===== src/rtl/axis_rr_arbiter.sv =====
// Packet-level round-robin arbiter merging CHANNELS AXI-stream inputs into one registered output.
// A grant is held from the first beat of a packet through its ilast beat.
module axis_rr_arbiter #(
    parameter int DATA_WIDTH = 8,
    parameter int CHANNELS   = 4,
    parameter int CHAN_WIDTH = 2
) (
    input  logic                           clock,
    input  logic                           resetn,
    input  logic [CHANNELS*DATA_WIDTH-1:0] idata,
    input  logic [CHANNELS-1:0]            ilast,
    input  logic [CHANNELS-1:0]            ivalid,
    output logic [CHANNELS-1:0]            iready,
    output logic [DATA_WIDTH-1:0]          odata,
    output logic                           olast,
    output logic [CHAN_WIDTH-1:0]          ochan,
    output logic                           ovalid,
    input  logic                           oready
);

    typedef enum logic [0:0] {
        ST_IDLE   = 1'b0,
        ST_LOCKED = 1'b1
    } state_t;

    state_t                  state_r, state_s;
    logic [CHAN_WIDTH-1:0]   grant_r, grant_s;
    logic [CHAN_WIDTH-1:0]   prio_r, prio_s;
    logic [CHAN_WIDTH-1:0]   pick_s, grant_inc_s;
    logic [CHANNELS-1:0]     iready_s;
    logic                    out_free_s, in_xfer_s;
    logic [DATA_WIDTH-1:0]   gdata_s;
    logic [DATA_WIDTH-1:0]   odata_r, odata_s;
    logic                    olast_r, olast_s;
    logic [CHAN_WIDTH-1:0]   ochan_r, ochan_s;
    logic                    ovalid_r, ovalid_s;

    // Rotate requests so bit 0 is the priority channel, take the lowest set bit, rotate back.
    function automatic logic [CHAN_WIDTH-1:0] rr_pick(input logic [CHANNELS-1:0]   req,
                                                      input logic [CHAN_WIDTH-1:0] start);
        logic [2*CHANNELS-1:0] rot;
        logic [CHAN_WIDTH-1:0] off;
        logic [CHAN_WIDTH:0]   sum;
        logic                  found;
        rot   = {req, req} >> start;
        off   = {CHAN_WIDTH{1'b0}};
        found = 1'b0;
        for (int i = 0; i < CHANNELS; i++) begin
            if (!found && rot[i]) begin
                off   = CHAN_WIDTH'(i);
                found = 1'b1;
            end else begin
                found = found;
            end
        end
        sum = {1'b0, start} + {1'b0, off};
        if (sum >= (CHAN_WIDTH+1)'(CHANNELS)) begin
            sum = sum - (CHAN_WIDTH+1)'(CHANNELS);
        end else begin
            sum = sum;
        end
        return sum[CHAN_WIDTH-1:0];
    endfunction

    assign out_free_s  = !ovalid_r || oready;
    assign in_xfer_s   = (state_r == ST_LOCKED) && ivalid[grant_r] && out_free_s;
    assign gdata_s     = idata[grant_r*DATA_WIDTH +: DATA_WIDTH];
    assign grant_inc_s = (grant_r == CHAN_WIDTH'(CHANNELS-1)) ? {CHAN_WIDTH{1'b0}}
                                                              : grant_r + CHAN_WIDTH'(1);

    // Arbitration choice and per-channel ready.
    always_comb begin
        pick_s   = rr_pick(ivalid, prio_r);
        iready_s = {CHANNELS{1'b0}};
        if (state_r == ST_LOCKED) begin
            iready_s[grant_r] = out_free_s;
        end else begin
            iready_s = {CHANNELS{1'b0}};
        end
    end

    // Next-state logic: IDLE arbitrates, LOCKED runs until the ilast beat is accepted.
    always_comb begin
        state_s = state_r;
        grant_s = grant_r;
        prio_s  = prio_r;
        case (state_r)
            ST_IDLE: begin
                if (|ivalid) begin
                    grant_s = pick_s;
                    state_s = ST_LOCKED;
                end else begin
                    state_s = ST_IDLE;
                end
            end
            ST_LOCKED: begin
                if (in_xfer_s && ilast[grant_r]) begin
                    state_s = ST_IDLE;
                    prio_s  = grant_inc_s;
                end else begin
                    state_s = ST_LOCKED;
                end
            end
            default: begin
                state_s = ST_IDLE;
                grant_s = {CHAN_WIDTH{1'b0}};
                prio_s  = {CHAN_WIDTH{1'b0}};
            end
        endcase
    end

    // Output register: load on input transfer, otherwise hold until drained.
    always_comb begin
        odata_s  = odata_r;
        olast_s  = olast_r;
        ochan_s  = ochan_r;
        ovalid_s = ovalid_r;
        if (in_xfer_s) begin
            odata_s  = gdata_s;
            olast_s  = ilast[grant_r];
            ochan_s  = grant_r;
            ovalid_s = 1'b1;
        end else begin
            ovalid_s = ovalid_r && !oready;
        end
    end

    // State and output registers.
    always_ff @(posedge clock or negedge resetn) begin
        if (!resetn) begin
            state_r  <= ST_IDLE;
            grant_r  <= {CHAN_WIDTH{1'b0}};
            prio_r   <= {CHAN_WIDTH{1'b0}};
            odata_r  <= {DATA_WIDTH{1'b0}};
            olast_r  <= 1'b0;
            ochan_r  <= {CHAN_WIDTH{1'b0}};
            ovalid_r <= 1'b0;
        end else begin
            state_r  <= state_s;
            grant_r  <= grant_s;
            prio_r   <= prio_s;
            odata_r  <= odata_s;
            olast_r  <= olast_s;
            ochan_r  <= ochan_s;
            ovalid_r <= ovalid_s;
        end
    end

    assign iready = iready_s;
    assign odata  = odata_r;
    assign olast  = olast_r;
    assign ochan  = ochan_r;
    assign ovalid = ovalid_r;

endmodule


===== config.mk =====
export PLATFORM = ihp-sg13g2
export DESIGN_NAME = axis_rr_arbiter
export DESIGN_NICKNAME = d
export VERILOG_FILES = /design/src/rtl/axis_rr_arbiter.sv
export SDC_FILE = /design/constraint.sdc
export NUM_CORES = 1
export LEC_CHECK = 0
export BUFFER_PORTS_ARGS = -buffer_cell sg13g2_buf_1
export CAP_MARGIN = 40
export CELL_PAD_IN_SITES_DETAIL_PLACEMENT = 1
export CELL_PAD_IN_SITES_GLOBAL_PLACEMENT = 2
export CORE_ASPECT_RATIO = 0.7
export CORE_UTILIZATION = 27
export CTS_BUF_LIST = sg13g2_buf_8 sg13g2_buf_16
export DETAILED_ROUTE_END_ITERATION = 6
export GPL_TIMING_DRIVEN = 0
export PLACE_DENSITY_LB_ADDON = 0.1
export SLEW_MARGIN = 20
export SYNTH_ARGS = -nofsm -noshare
export SYNTH_HDL_FRONTEND = slang
export SYNTH_SLANG_ARGS = --single-unit

===== constraint.sdc =====
create_clock -name clock -period 1 [get_ports clock]
set_input_delay 0 -clock clock [delete_from_list [all_inputs] [get_ports clock]]
set_output_delay 0 -clock clock [all_outputs]
set_load 0.03 [all_outputs]

==> impl_summary.log, run 1 <==
INFO  metric status = finished, violations left
INFO  metric failed_checks = setup timing
INFO  metric clkTransAtPathRegs = approximately 0.030 ns
INFO  metric max_slew.worst_pin.slew = approximately 0.24 ns
INFO  metric pin_count = 59
INFO  metric cts-root-buf = sg13g2_buf_8
INFO  metric nets = a little over 200
INFO  metric floorplan_row_count = 18
INFO  metric antenna_found_initial = 0
INFO  metric clock-skew-final = roughly 0.0010 ns
INFO  metric core_area = slightly below 0.007 mm2
INFO  metric critical_path.max_fanout = 4
INFO  metric synth_cells = between 80 and 90
INFO  metric metal4_wirelength = 0 um
INFO  metric timing.critical_path.arrival = 1.07 ns
INFO  metric clk_latency = ~0.14 ns
INFO  metric flow.area_growth_from_synthesis = 42.7%
INFO  metric synth_mux_area_share = 32.6%
INFO  metric hold-worst-slack = about 0.07 ns
INFO  metric route.antenna.remaining_nets = 0
INFO  metric routed_via_density = between 5 and 6
INFO  metric final_core_util = 39.8%
INFO  metric io_buffers = 58
INFO  metric cts_tree = done
INFO  metric diodes = 0
INFO  metric power_density = around 1700 mW/mm2
INFO  metric report.final.hold_viol_count = 0
INFO  metric taps = 0
INFO  metric grt_pass1_wl = between 7000 and 8000 um
INFO  metric post_synth_and_or_nand_nor_area_fraction = 11.5%
INFO  metric finalWeightedCongestion = 0.549
INFO  metric total_leakage_power = around 260 nW
INFO  metric hold_path.class = in -> async
INFO  metric finalWorstSetupSlack = -0.0524 ns
INFO  metric fin_crit = between 1 and 1.5 ns
INFO  metric slew_headroom = about 90%
INFO  metric die-height = 105 um
INFO  metric die-area = 0.0142 mm2
INFO  metric h_tree_depth = 2
INFO  metric worst_ep_required_time = ~1 ns
INFO  metric yosysSeqAreaShare = 44.0%
INFO  metric remaining_drc_errors = 0
INFO  metric final-instance-count-excl-fill = 165
INFO  metric placedCellCount = approximately 150
INFO  metric max_clock_freq = ~950 MHz
INFO  metric endpoint_kind = register
INFO  metric synthXorXnorAreaFrac = 0.766%
INFO  metric initial_core_util = between 20 and 30%
INFO  metric synth-warning-count = 1
INFO  metric grt_setup_unrepaired = yes
INFO  metric cts_num_sinks = 17
INFO  metric report.final.setup_viol = 13
INFO  metric wire_per_inst = a little under 30 um
INFO  metric maxSlewViolCount = 0
INFO  metric place_worst_setup_slack = -0.392 ns
INFO  metric pre_repair_dr_iteration_count = 2
INFO  metric clockBufferDepth = 2
INFO  metric grt_overflow_total = 0
INFO  metric compound_gate_portion_of_the_synthesized_area = 4.40%
INFO  metric post_route_cells_drive_above_1_share = 17.0%
INFO  metric post_dp_hpwl = approximately 4000 um
INFO  metric metal3WireLength = around 2400 um
INFO  metric syn-cell-area = approximately 0.0019 mm2
INFO  metric vias_in_the_first_global_route = 1054
INFO  metric ir_worst_vdd = approximately 0.0067 V
INFO  metric final.period_utilization = 105%
INFO  metric detail_route.wirelength = roughly 5000 um
INFO  metric global_route.usage.total = ~4.9%
INFO  metric postSynthNetCount = 128
INFO  metric drt-initial-drc-count = 33
INFO  metric yosysUniqueCellTypes = 22
INFO  metric number_of_max_fanout_violations_in_the_final_report = 0
INFO  metric die_width = about 140 um
INFO  metric cts_hold_repair.buffers = 0
INFO  metric tritoncts_buffers = 5
INFO  metric worst_setup_path_type = reg -> reg
INFO  metric max_cap_viol_count = 0
INFO  metric synth_comb_area_leader = multiplexers
INFO  metric critPathLaunchType = register
INFO  metric num_vias = between 800 and 900
INFO  metric synth.ff_latch_count = 17
INFO  metric avgSynthCellArea = approximately 22 um2
INFO  metric grt_start_max_net_pins = 9
INFO  metric routedLengthmetal2 = between 2000 and 3000 um
==> power by group <==
group | internal [W] | total, W | switching, W
Clock | 0.000377 | 0.000573 | 0.000197
Sequential | 0.00141 | 0.00154 | 0.000130
Combinational | 0.00136 | 0.00235 | 0.000999
Total | 0.00315 | 0.00447 | 0.00133
==> timing repair <==
item | 4_1_cts | 5_1_grt
resized for setup | 19 | 6
endpoints found under the setup margin | 17 | 19
pin swaps | 2 | 2
setup buffers | 7 | 3
==> final cells by class <==
class	count	area, um2
clock inverter	3	16.3
multi-input combinational	58	958
timing repair buffer	73	639
fill	472	4090
sequential	17	835
inverter	4	23.6
buffer	5	114
clock buffer	5	118
==> logic make-up after synthesis <==
| logic type | Yosys count |
|---|---|
| buffers and inverters | 10 |
| AND/OR/NAND/NOR | 25 |
| XOR/XNOR | 1 |
| flip-flops | 17 |
| AO/OA/AOI/OAI | 8 |
| multiplexers | 24 |
==> routing by layer <==
| layer | track usage (%) | vias to the layer above | part of all wire, % |
|---|---|---|---|
| Metal1 | - | 493 | - |
| Metal2 | 11.4 | 380 | 51 |
| Metal3 | 8.52 | 0 | 49 |
| Metal4 | 0 | 0 | 0 |
| Metal5 | 0 | - | 0 |
==> cells in the mapped netlist, drive strengths merged <==
master  instances  area (um2)
nor2b           2        18.1
nor4            1        10.9
a21o            2        25.4
or3             1        12.7
dfrbpq         17         833
nor2            6        43.5
xor2            1        14.5
nor3            5        45.4
nand2b          5        50.8
mux4            9         343
buf             6         107
inv             4        21.8
mux2           15         274
a22oi           2        21.7
o21ai           4        36.3
nand2           5        36.3
==> cells in the final DEF (no fill, tap or decap) <==
master           instances
sg13g2_a21o_1            2
sg13g2_a22oi_1           2
sg13g2_buf_1            65
sg13g2_buf_16            3
sg13g2_buf_2             5
sg13g2_buf_4             2
sg13g2_buf_8             8
sg13g2_dfrbpq_1         16
sg13g2_dfrbpq_2          1
sg13g2_inv_1             6
sg13g2_inv_2             1
sg13g2_mux2_1           14
sg13g2_mux2_2            1
sg13g2_mux4_1            9
sg13g2_nand2_1           2
sg13g2_nand2_2           3
sg13g2_nand2b_1          4
sg13g2_nand2b_2          1
sg13g2_nor2_1            4
sg13g2_nor2_2            2
sg13g2_nor2b_1           2
sg13g2_nor3_1            4
sg13g2_nor3_2            1
sg13g2_nor4_1            1
sg13g2_o21ai_1           4
sg13g2_or3_1             1
sg13g2_xor2_1            1
==> final timing paths <==
kind,endpoint,slack [ns],from,cells after the start
max,prio_r[0],-0.05,grant_r[1],6
min,odata[6],0.07,resetn,1
max reg2reg,prio_r[0],-0.05,grant_r[1],6
min reg2reg,olast,0.29,olast,2
max in group asynchronous,prio_r[1],0.62,resetn,2
min in group clock,ovalid,0.09,oready,3
==> metrics by stage <==
step / total power (W) / area (um2) / TNS [ns]
after global placement: 0.00351 / 2330 / -1.08
after floorplan: 0.00307 / 1910 / -0.111
after detailed placement: 0.00357 / 2370 / -3.50
final: 0.00447 / 2700 / -0.435
after CTS: 0.00455 / 2700 / -1.33
after global routing: 0.00473 / 2700 / -1.51
==> critical path: stages (launching register included) <==
cell	delay (ns)
sg13g2_dfrbpq_2	0.20
sg13g2_mux2_1	0.15
sg13g2_nor2_2	0.03
sg13g2_or3_1	0.17
sg13g2_buf_8	0.09
sg13g2_nand2b_2	0.14
sg13g2_mux2_1	0.15
==> registers in the layout, summed over array words and instances (netlist names) <==
signal   count
state_r      1
ochan        2
olast        1
grant_r      2
odata        8
prio_r       2
ovalid       1
Note: power is estimated with default switching activity, not from simulation.
==> run 2, diff against run 1 <==
--- a/config.mk
+++ b/config.mk
@@ -9,8 +9,8 @@
 export CAP_MARGIN = 40
 export CELL_PAD_IN_SITES_DETAIL_PLACEMENT = 1
 export CELL_PAD_IN_SITES_GLOBAL_PLACEMENT = 2
-export CORE_ASPECT_RATIO = 0.7
-export CORE_UTILIZATION = 27
+export CORE_ASPECT_RATIO = 0.9
+export CORE_UTILIZATION = 30
 export CTS_BUF_LIST = sg13g2_buf_8 sg13g2_buf_16
 export DETAILED_ROUTE_END_ITERATION = 6
 export GPL_TIMING_DRIVEN = 0
==> constraint.sdc (replaced) <==
create_clock -name clock -period 1.2 [get_ports clock]
set_input_delay 0 -clock clock [delete_from_list [all_inputs] [get_ports clock]]
set_output_delay 0 -clock clock [all_outputs]
set_load 0.03 [all_outputs]
==> run 2 against run 1 <==
  * The run now ends clean
  * Final area is 7.1% lower
  * Core utilization grew 2.3 points
  * Sequential power fell by 17%
  * First-iteration DRC count rose by 6.1%
==> impl_summary.log, run 2 (synthesized netlist as in run 1, its figures left out) <==
INFO  metric status = complete, no violations
INFO  metric max_clock_freq = between 800 and 900 MHz
INFO  metric post_dp_hpwl = approximately 4000 um
INFO  metric antenna_found_initial = 0
INFO  metric max_cap_viol_count = 0
INFO  metric diodes = 0
INFO  metric flow.area_growth_from_synthesis = 32.6%
INFO  metric report.final.setup_viol = 0
INFO  metric wire_per_inst = roughly 31 um
INFO  metric initial_core_util = approximately a third
INFO  metric cts_num_sinks = 17
INFO  metric totalPowerFinal = 0.00342 W
INFO  metric routed_via_density = 5.63
INFO  metric worst_setup_path_type = reg -> reg
INFO  metric tritoncts_buffers = 5
INFO  metric drt-initial-drc-count = 35
INFO  metric taps = 0
INFO  metric vias_in_the_first_global_route = 989
INFO  metric critical_path.max_fanout = 8
INFO  metric most_common_cell_after_layout_fill_and_taps_aside = sg13g2_buf_1
INFO  metric hold-worst-slack = around 0.066 ns
INFO  metric nets = 198
INFO  metric remaining_drc_errors = 0
INFO  metric cts_tree = done
INFO  metric ir_worst_vdd = 0.00531 V
INFO  metric hold_path.class = in -> reg
INFO  metric largest_reg_flops = 8
INFO  metric detail_route.wirelength = 4900 um
INFO  metric h_tree_depth = 2
INFO  metric endpoint_kind = register
INFO  metric max_slew.worst_pin.slew = 0.245 ns
INFO  metric maxSlewViolCount = 0
INFO  metric finalWeightedCongestion = 0.511
INFO  metric grt_setup_unrepaired = no
INFO  metric fillerInstances = about 420
INFO  metric cts-root-buf = sg13g2_buf_8
INFO  metric number_of_max_fanout_violations_in_the_final_report = 0
INFO  metric timing.critical_path.arrival = between 1 and 1.5 ns
INFO  metric grt_start_max_net_pins = 9
INFO  metric route.antenna.remaining_nets = 0
INFO  metric worst_ep_required_time = between 1 and 1.5 ns
INFO  metric pin_count = between 50 and 60
INFO  metric floorplan_row_count = 19
INFO  metric die-height = around 110 um
INFO  metric cts_post_setup_buffers_inserted = 0
INFO  metric critPathLaunchType = register
INFO  metric die_width = 119 um
INFO  metric clock-skew-final = roughly 0.0019 ns
INFO  metric post_route_cells_drive_above_1_share = about a tenth
INFO  metric clkTransAtPathRegs = about 0.020 ns
INFO  metric global_route.usage.total = 5.40%
INFO  metric clk_latency = approximately 0.14 ns
INFO  metric slew_headroom = ~90%
INFO  metric power_density = 1360 mW/mm2
INFO  metric die-area = ~0.013 mm2
INFO  metric total_leakage_power = ~220 nW
INFO  metric report.final.hold_viol_count = 0
INFO  metric clockBufferDepth = 2
INFO  metric pre_repair_dr_iteration_count = 4
INFO  metric io_buffers = 58
INFO  metric final.period_utilization = a little over nine tenths
INFO  metric core_area = between 0.005 and 0.006 mm2
INFO  metric grt_overflow_total = 0
INFO  metric num_vias = 879
INFO  metric highest_count_cells_in_the_layout_ignoring_fill_and_taps = 62 x sg13g2_buf_1, 16 x sg13g2_dfrbpq_1, 14 x sg13g2_mux2_1
INFO  metric fin_crit = 1.13 ns
INFO  metric grt_pass1_wl = about 7300 um
[run 2: changes by cell type in the layout (fill, tap and decap cells not counted), sizes merged]
cell / delta
buf: -9
[run 2: layout make-up]
cell class / instances / area (um2) / share of cell area (%)
Buffer: 6 / 107 / 4.26
Inverter: 4 / 21.8 / 0.867
Timing Repair Buffer: 63 / 477 / 19.0
Clock buffer: 5 / 118 / 4.70
Clock inverter: 3 / 16.3 / 0.650
Multi-Input combinational cell: 58 / 936 / 37.3
Sequential cell: 17 / 835 / 33.2
[run 2: power breakdown]
part / switching [W] / internal (W)
sequential: 0.000106 / 0.00118
combinational: 0.000767 / 0.000894
clock: 0.000164 / 0.000314
total: 0.00104 / 0.00239
[run 2: final timing paths]
path                       slack (ns)       end  cells after the start  startpoint
hold reg to reg                  0.29     olast                      2       olast
max in group asynchronous        0.53  odata[2]                      3      resetn
hold / removal                   0.07    ovalid                      3      oready
min in group asynchronous        0.09   state_r                      1      resetn
setup / recovery                 0.07  odata[1]                      8  grant_r[1]
setup reg to reg                 0.07  odata[1]                      8  grant_r[1]
[run 2: repair_timing]
action,4_1_cts,5_1_grt
endpoints found under the setup margin,10,9
hold buffers,0,0
resized for setup,4,3
cloned,0,0
[run 2: worst max-delay path, cell delays in order (launching register included)]
cell and delay, ns:
sg13g2_dfrbpq_2 0.20, sg13g2_buf_16 0.09, sg13g2_mux2_2 0.19, sg13g2_nor2_2 0.05, sg13g2_or3_1 0.08, sg13g2_buf_4 0.10, sg13g2_buf_8 0.08, sg13g2_buf_8 0.08
sg13g2_mux2_1 0.16
[run 2: layer usage]
metal	vias to the layer above	track usage (%)	wire, um
Metal2	391	12.4	2360
Metal4	0	0	34
Metal1	476	-	-
Metal3	12	9.45	2500
Metal5	-	0	0
[run 2: stage by stage]
step	setup WS [ns]	cell area [um2]	instances	util (%)	TNS (ns)
6_report	0.0711	2510	156	42.1	0
5_1_grt	0.00956	2510	156	42.1	0
4_1_cts	0.0132	2500	156	42.0	0
3_5_place_dp	-0.196	2350	148	39.4	-1.34
3_3_place_gp	0.0603	2320	143	38.8	0
2_1_floorplan	0.136	1890	85	-	0
==> run 3, diff against run 2 <==
--- a/config.mk
+++ b/config.mk
@@ -10,8 +10,8 @@
 export CELL_PAD_IN_SITES_DETAIL_PLACEMENT = 1
 export CELL_PAD_IN_SITES_GLOBAL_PLACEMENT = 2
 export CORE_ASPECT_RATIO = 0.9
-export CORE_UTILIZATION = 30
-export CTS_BUF_LIST = sg13g2_buf_8 sg13g2_buf_16
+export CORE_UTILIZATION = 31
+export CTS_BUF_LIST = sg13g2_buf_8
 export DETAILED_ROUTE_END_ITERATION = 6
 export GPL_TIMING_DRIVEN = 0
 export PLACE_DENSITY_LB_ADDON = 0.1
==> run 3 against run 2 <==
  * Highest routed layer is now Metal3
  * Core utilization grew 0.62 points
  * Non-clock buffer count is the same
  * Power increased by 0.81%
  * Hold slack improved by 0.0020 ns
  * Worst setup slack worse by 0.0075 ns
  * Count of clock-buffer cells in the layout stayed put
  * Maximum frequency shrank 0.66%
==> impl_summary.log, run 3 (synthesized netlist as in run 1, its figures left out) <==
INFO  metric max_clock_freq = 880 MHz
INFO  metric pin_count = 59
INFO  metric critPathLaunchType = register
INFO  metric cts_num_sinks = 17
INFO  metric die_width = ~120 um
INFO  metric slew_headroom = 90.0%
INFO  metric max_slew.worst_pin.slew = ~0.25 ns
INFO  metric final.period_utilization = between 90% and 100%
INFO  metric cp_num_cells = 8
INFO  metric routed_via_density = 5.40
INFO  metric fin_crit = between 1 and 1.5 ns
INFO  metric clock_power_share = between 10% and 20%
INFO  metric crit_buf_inv = 4
INFO  metric detail_route.wirelength = 4790 um
INFO  metric max_stage_delay = 0.20 ns
INFO  metric status = complete, no violations
INFO  metric clk_latency = around 0.14 ns
INFO  metric total_leakage_power = between 200 and 250 nW
INFO  metric post_route_cells_drive_above_1_share = about a tenth
INFO  metric regToRegStartpoint = grant_r[1]
INFO  metric critical_path.max_fanout = 8
INFO  metric switchingPower = 0.00105 W
INFO  metric crit_chain = buf_16 > mux2_2 > nor2_2 > or3_1 > buf_8 > buf_8 > buf_8 > mux2_1
INFO  metric grtUsagemetal4 = 0%
INFO  metric die-height = between 100 and 150 um
INFO  metric taps = 0
INFO  metric maxSlewViolCount = 0
INFO  metric grt.busiest_layer = Metal2
INFO  metric grt.metal3_usage = 8.20%
INFO  metric diodes = 0
INFO  metric final-instance-count-excl-fill = about 160
INFO  metric initial_core_util = ~32%
INFO  metric largest_reg_flops = 8
INFO  metric timing.critical_path.from = grant_r[1]
INFO  metric internal_power = about 0.0024 W
INFO  metric drt-initial-drc-count = 21
INFO  metric io_buffers = between 50 and 60
INFO  metric remaining_drc_errors = 0
INFO  metric worst_setup_path_type = reg -> reg
INFO  metric antenna_found_initial = 0
INFO  metric grt_start_max_net_pins = 9
INFO  metric clkTransAtPathRegs = around 0.030 ns
INFO  metric clock-skew-final = 0.00179 ns
INFO  metric floorplan_row_count = 19
INFO  metric power_density = ~1400 mW/mm2
INFO  metric cp_delay_by_family_top = multiplexers
INFO  metric route.antenna.remaining_nets = 0
INFO  metric power.share.combinational = about 50%
INFO  metric report.final.setup_viol = 0
INFO  metric flow.area_growth_from_synthesis = 33.0%
INFO  metric post_dp_hpwl = 3980 um
INFO  metric cts_tree = done
INFO  metric die-area = around 0.013 mm2
INFO  metric placedCellCount = 148
INFO  metric hold-worst-slack = 0.0682 ns
INFO  metric routedLengthmetal2 = ~2700 um
INFO  metric core_area = 0.00589 mm2
INFO  metric crit_slowest_cell = sg13g2_dfrbpq_2
INFO  metric nets = 198
INFO  metric metal3WireLength = roughly 2100 um
INFO  metric number_of_max_fanout_violations_in_the_final_report = 0
INFO  metric vias_in_the_first_global_route = approximately 990
INFO  metric most_common_cell_after_layout_fill_and_taps_aside = sg13g2_buf_1
INFO  metric report.final.hold_viol_count = 0
INFO  metric max_cap_viol_count = 0
INFO  metric clockBufferDepth = 2
INFO  metric tritoncts_buffers = 5
INFO  metric pre_repair_dr_iteration_count = 3
INFO  metric switching_power_share_of_the_total = between 30% and 40%
INFO  metric global_route.usage.metal2 = 14.0%
INFO  metric reg2reg_depth = 8
INFO  metric hold_path.class = in -> async
INFO  metric cts_post_setup_buffers_inserted = 0
INFO  metric h_tree_depth = 2
INFO  metric ir_worst_vdd = ~0.0042 V
INFO  metric wire_per_inst = 30.7 um
INFO  metric cts-root-buf = sg13g2_buf_8
INFO  metric cell_seen_most_often_among_critical_path_stages = sg13g2_buf_8
INFO  metric highest_count_cells_in_the_layout_ignoring_fill_and_taps = 63 x sg13g2_buf_1, 16 x sg13g2_dfrbpq_1, 14 x sg13g2_mux2_1
INFO  metric endpoint_kind = register
INFO  metric worst_ep_required_time = 1.22 ns
INFO  metric share_seq_of_total_power = about 37%
INFO  metric finalWeightedCongestion = between 0.5 and 0.6
INFO  metric num_vias = 842
INFO  metric grt_overflow_total = 0
INFO  metric global_route.usage.total = 5.36%
INFO  metric final_core_util = a little over two fifths
INFO  metric grt_pass1_wl = roughly 7300 um
INFO  metric timing.critical_path.arrival = 1.16 ns
INFO  metric metal4_wirelength = 0 um
## run 3: metrics by stage
step / setup slack (ns) / TNS [ns] / power [W] / cell area, um2
after floorplan: 0.136 / 0 / 0.00253 / 1890
after global placement: 0.0565 / 0 / 0.00287 / 2320
after detailed placement: -0.184 / -1.26 / 0.00293 / 2350
after CTS: 0.00694 / 0 / 0.00347 / 2500
after global routing: -0.000153 / -0.000153 / 0.00365 / 2520
final: 0.0637 / 0 / 0.00345 / 2520
## run 3: path summary, 6_finish.rpt
kind	endpoint	slack [ns]
min in group clock	ovalid	0.07
worst max-delay path	odata[0]	0.06
worst min register to register	olast	0.29
max in group asynchronous	odata[4]	0.81
worst min-delay path	odata[6]	0.07
worst max register to register	odata[0]	0.06
## run 3: what timing repair did
item | in CTS | in global routing
pin swaps | 0 | 1
hold buffers | 0 | 0
gates cloned | 0 | 0
endpoints found under the setup margin | 11 | 9
gates resized for setup | 4 | 3
## run 3: per-layer routing
metal	share of wire [%]	up-vias
Metal1	-	473
Metal2	56	369
Metal3	44	0
Metal4	0	0
Metal5	0	-
## run 3: power groups by stage
stage	Combinational (W)	Clock, W	Sequential [W]
after floorplan	0.00108	0	0.00145
after global placement	0.00159	0	0.00129
after detailed placement	0.00164	0	0.00129
after CTS	0.00169	0.000493	0.00129
after global routing	0.00182	0.000524	0.00131
final	0.00169	0.000481	0.00129
## run 3: cell type report
class,instances,area (um2)
clock buffers,5,118
flip-flops and latches,17,835
fillers,413,3380
repair buffers,63,475
clock inverters,3,16.3
multi-input cells,58,936
inverters,4,21.8
plain buffers,6,116
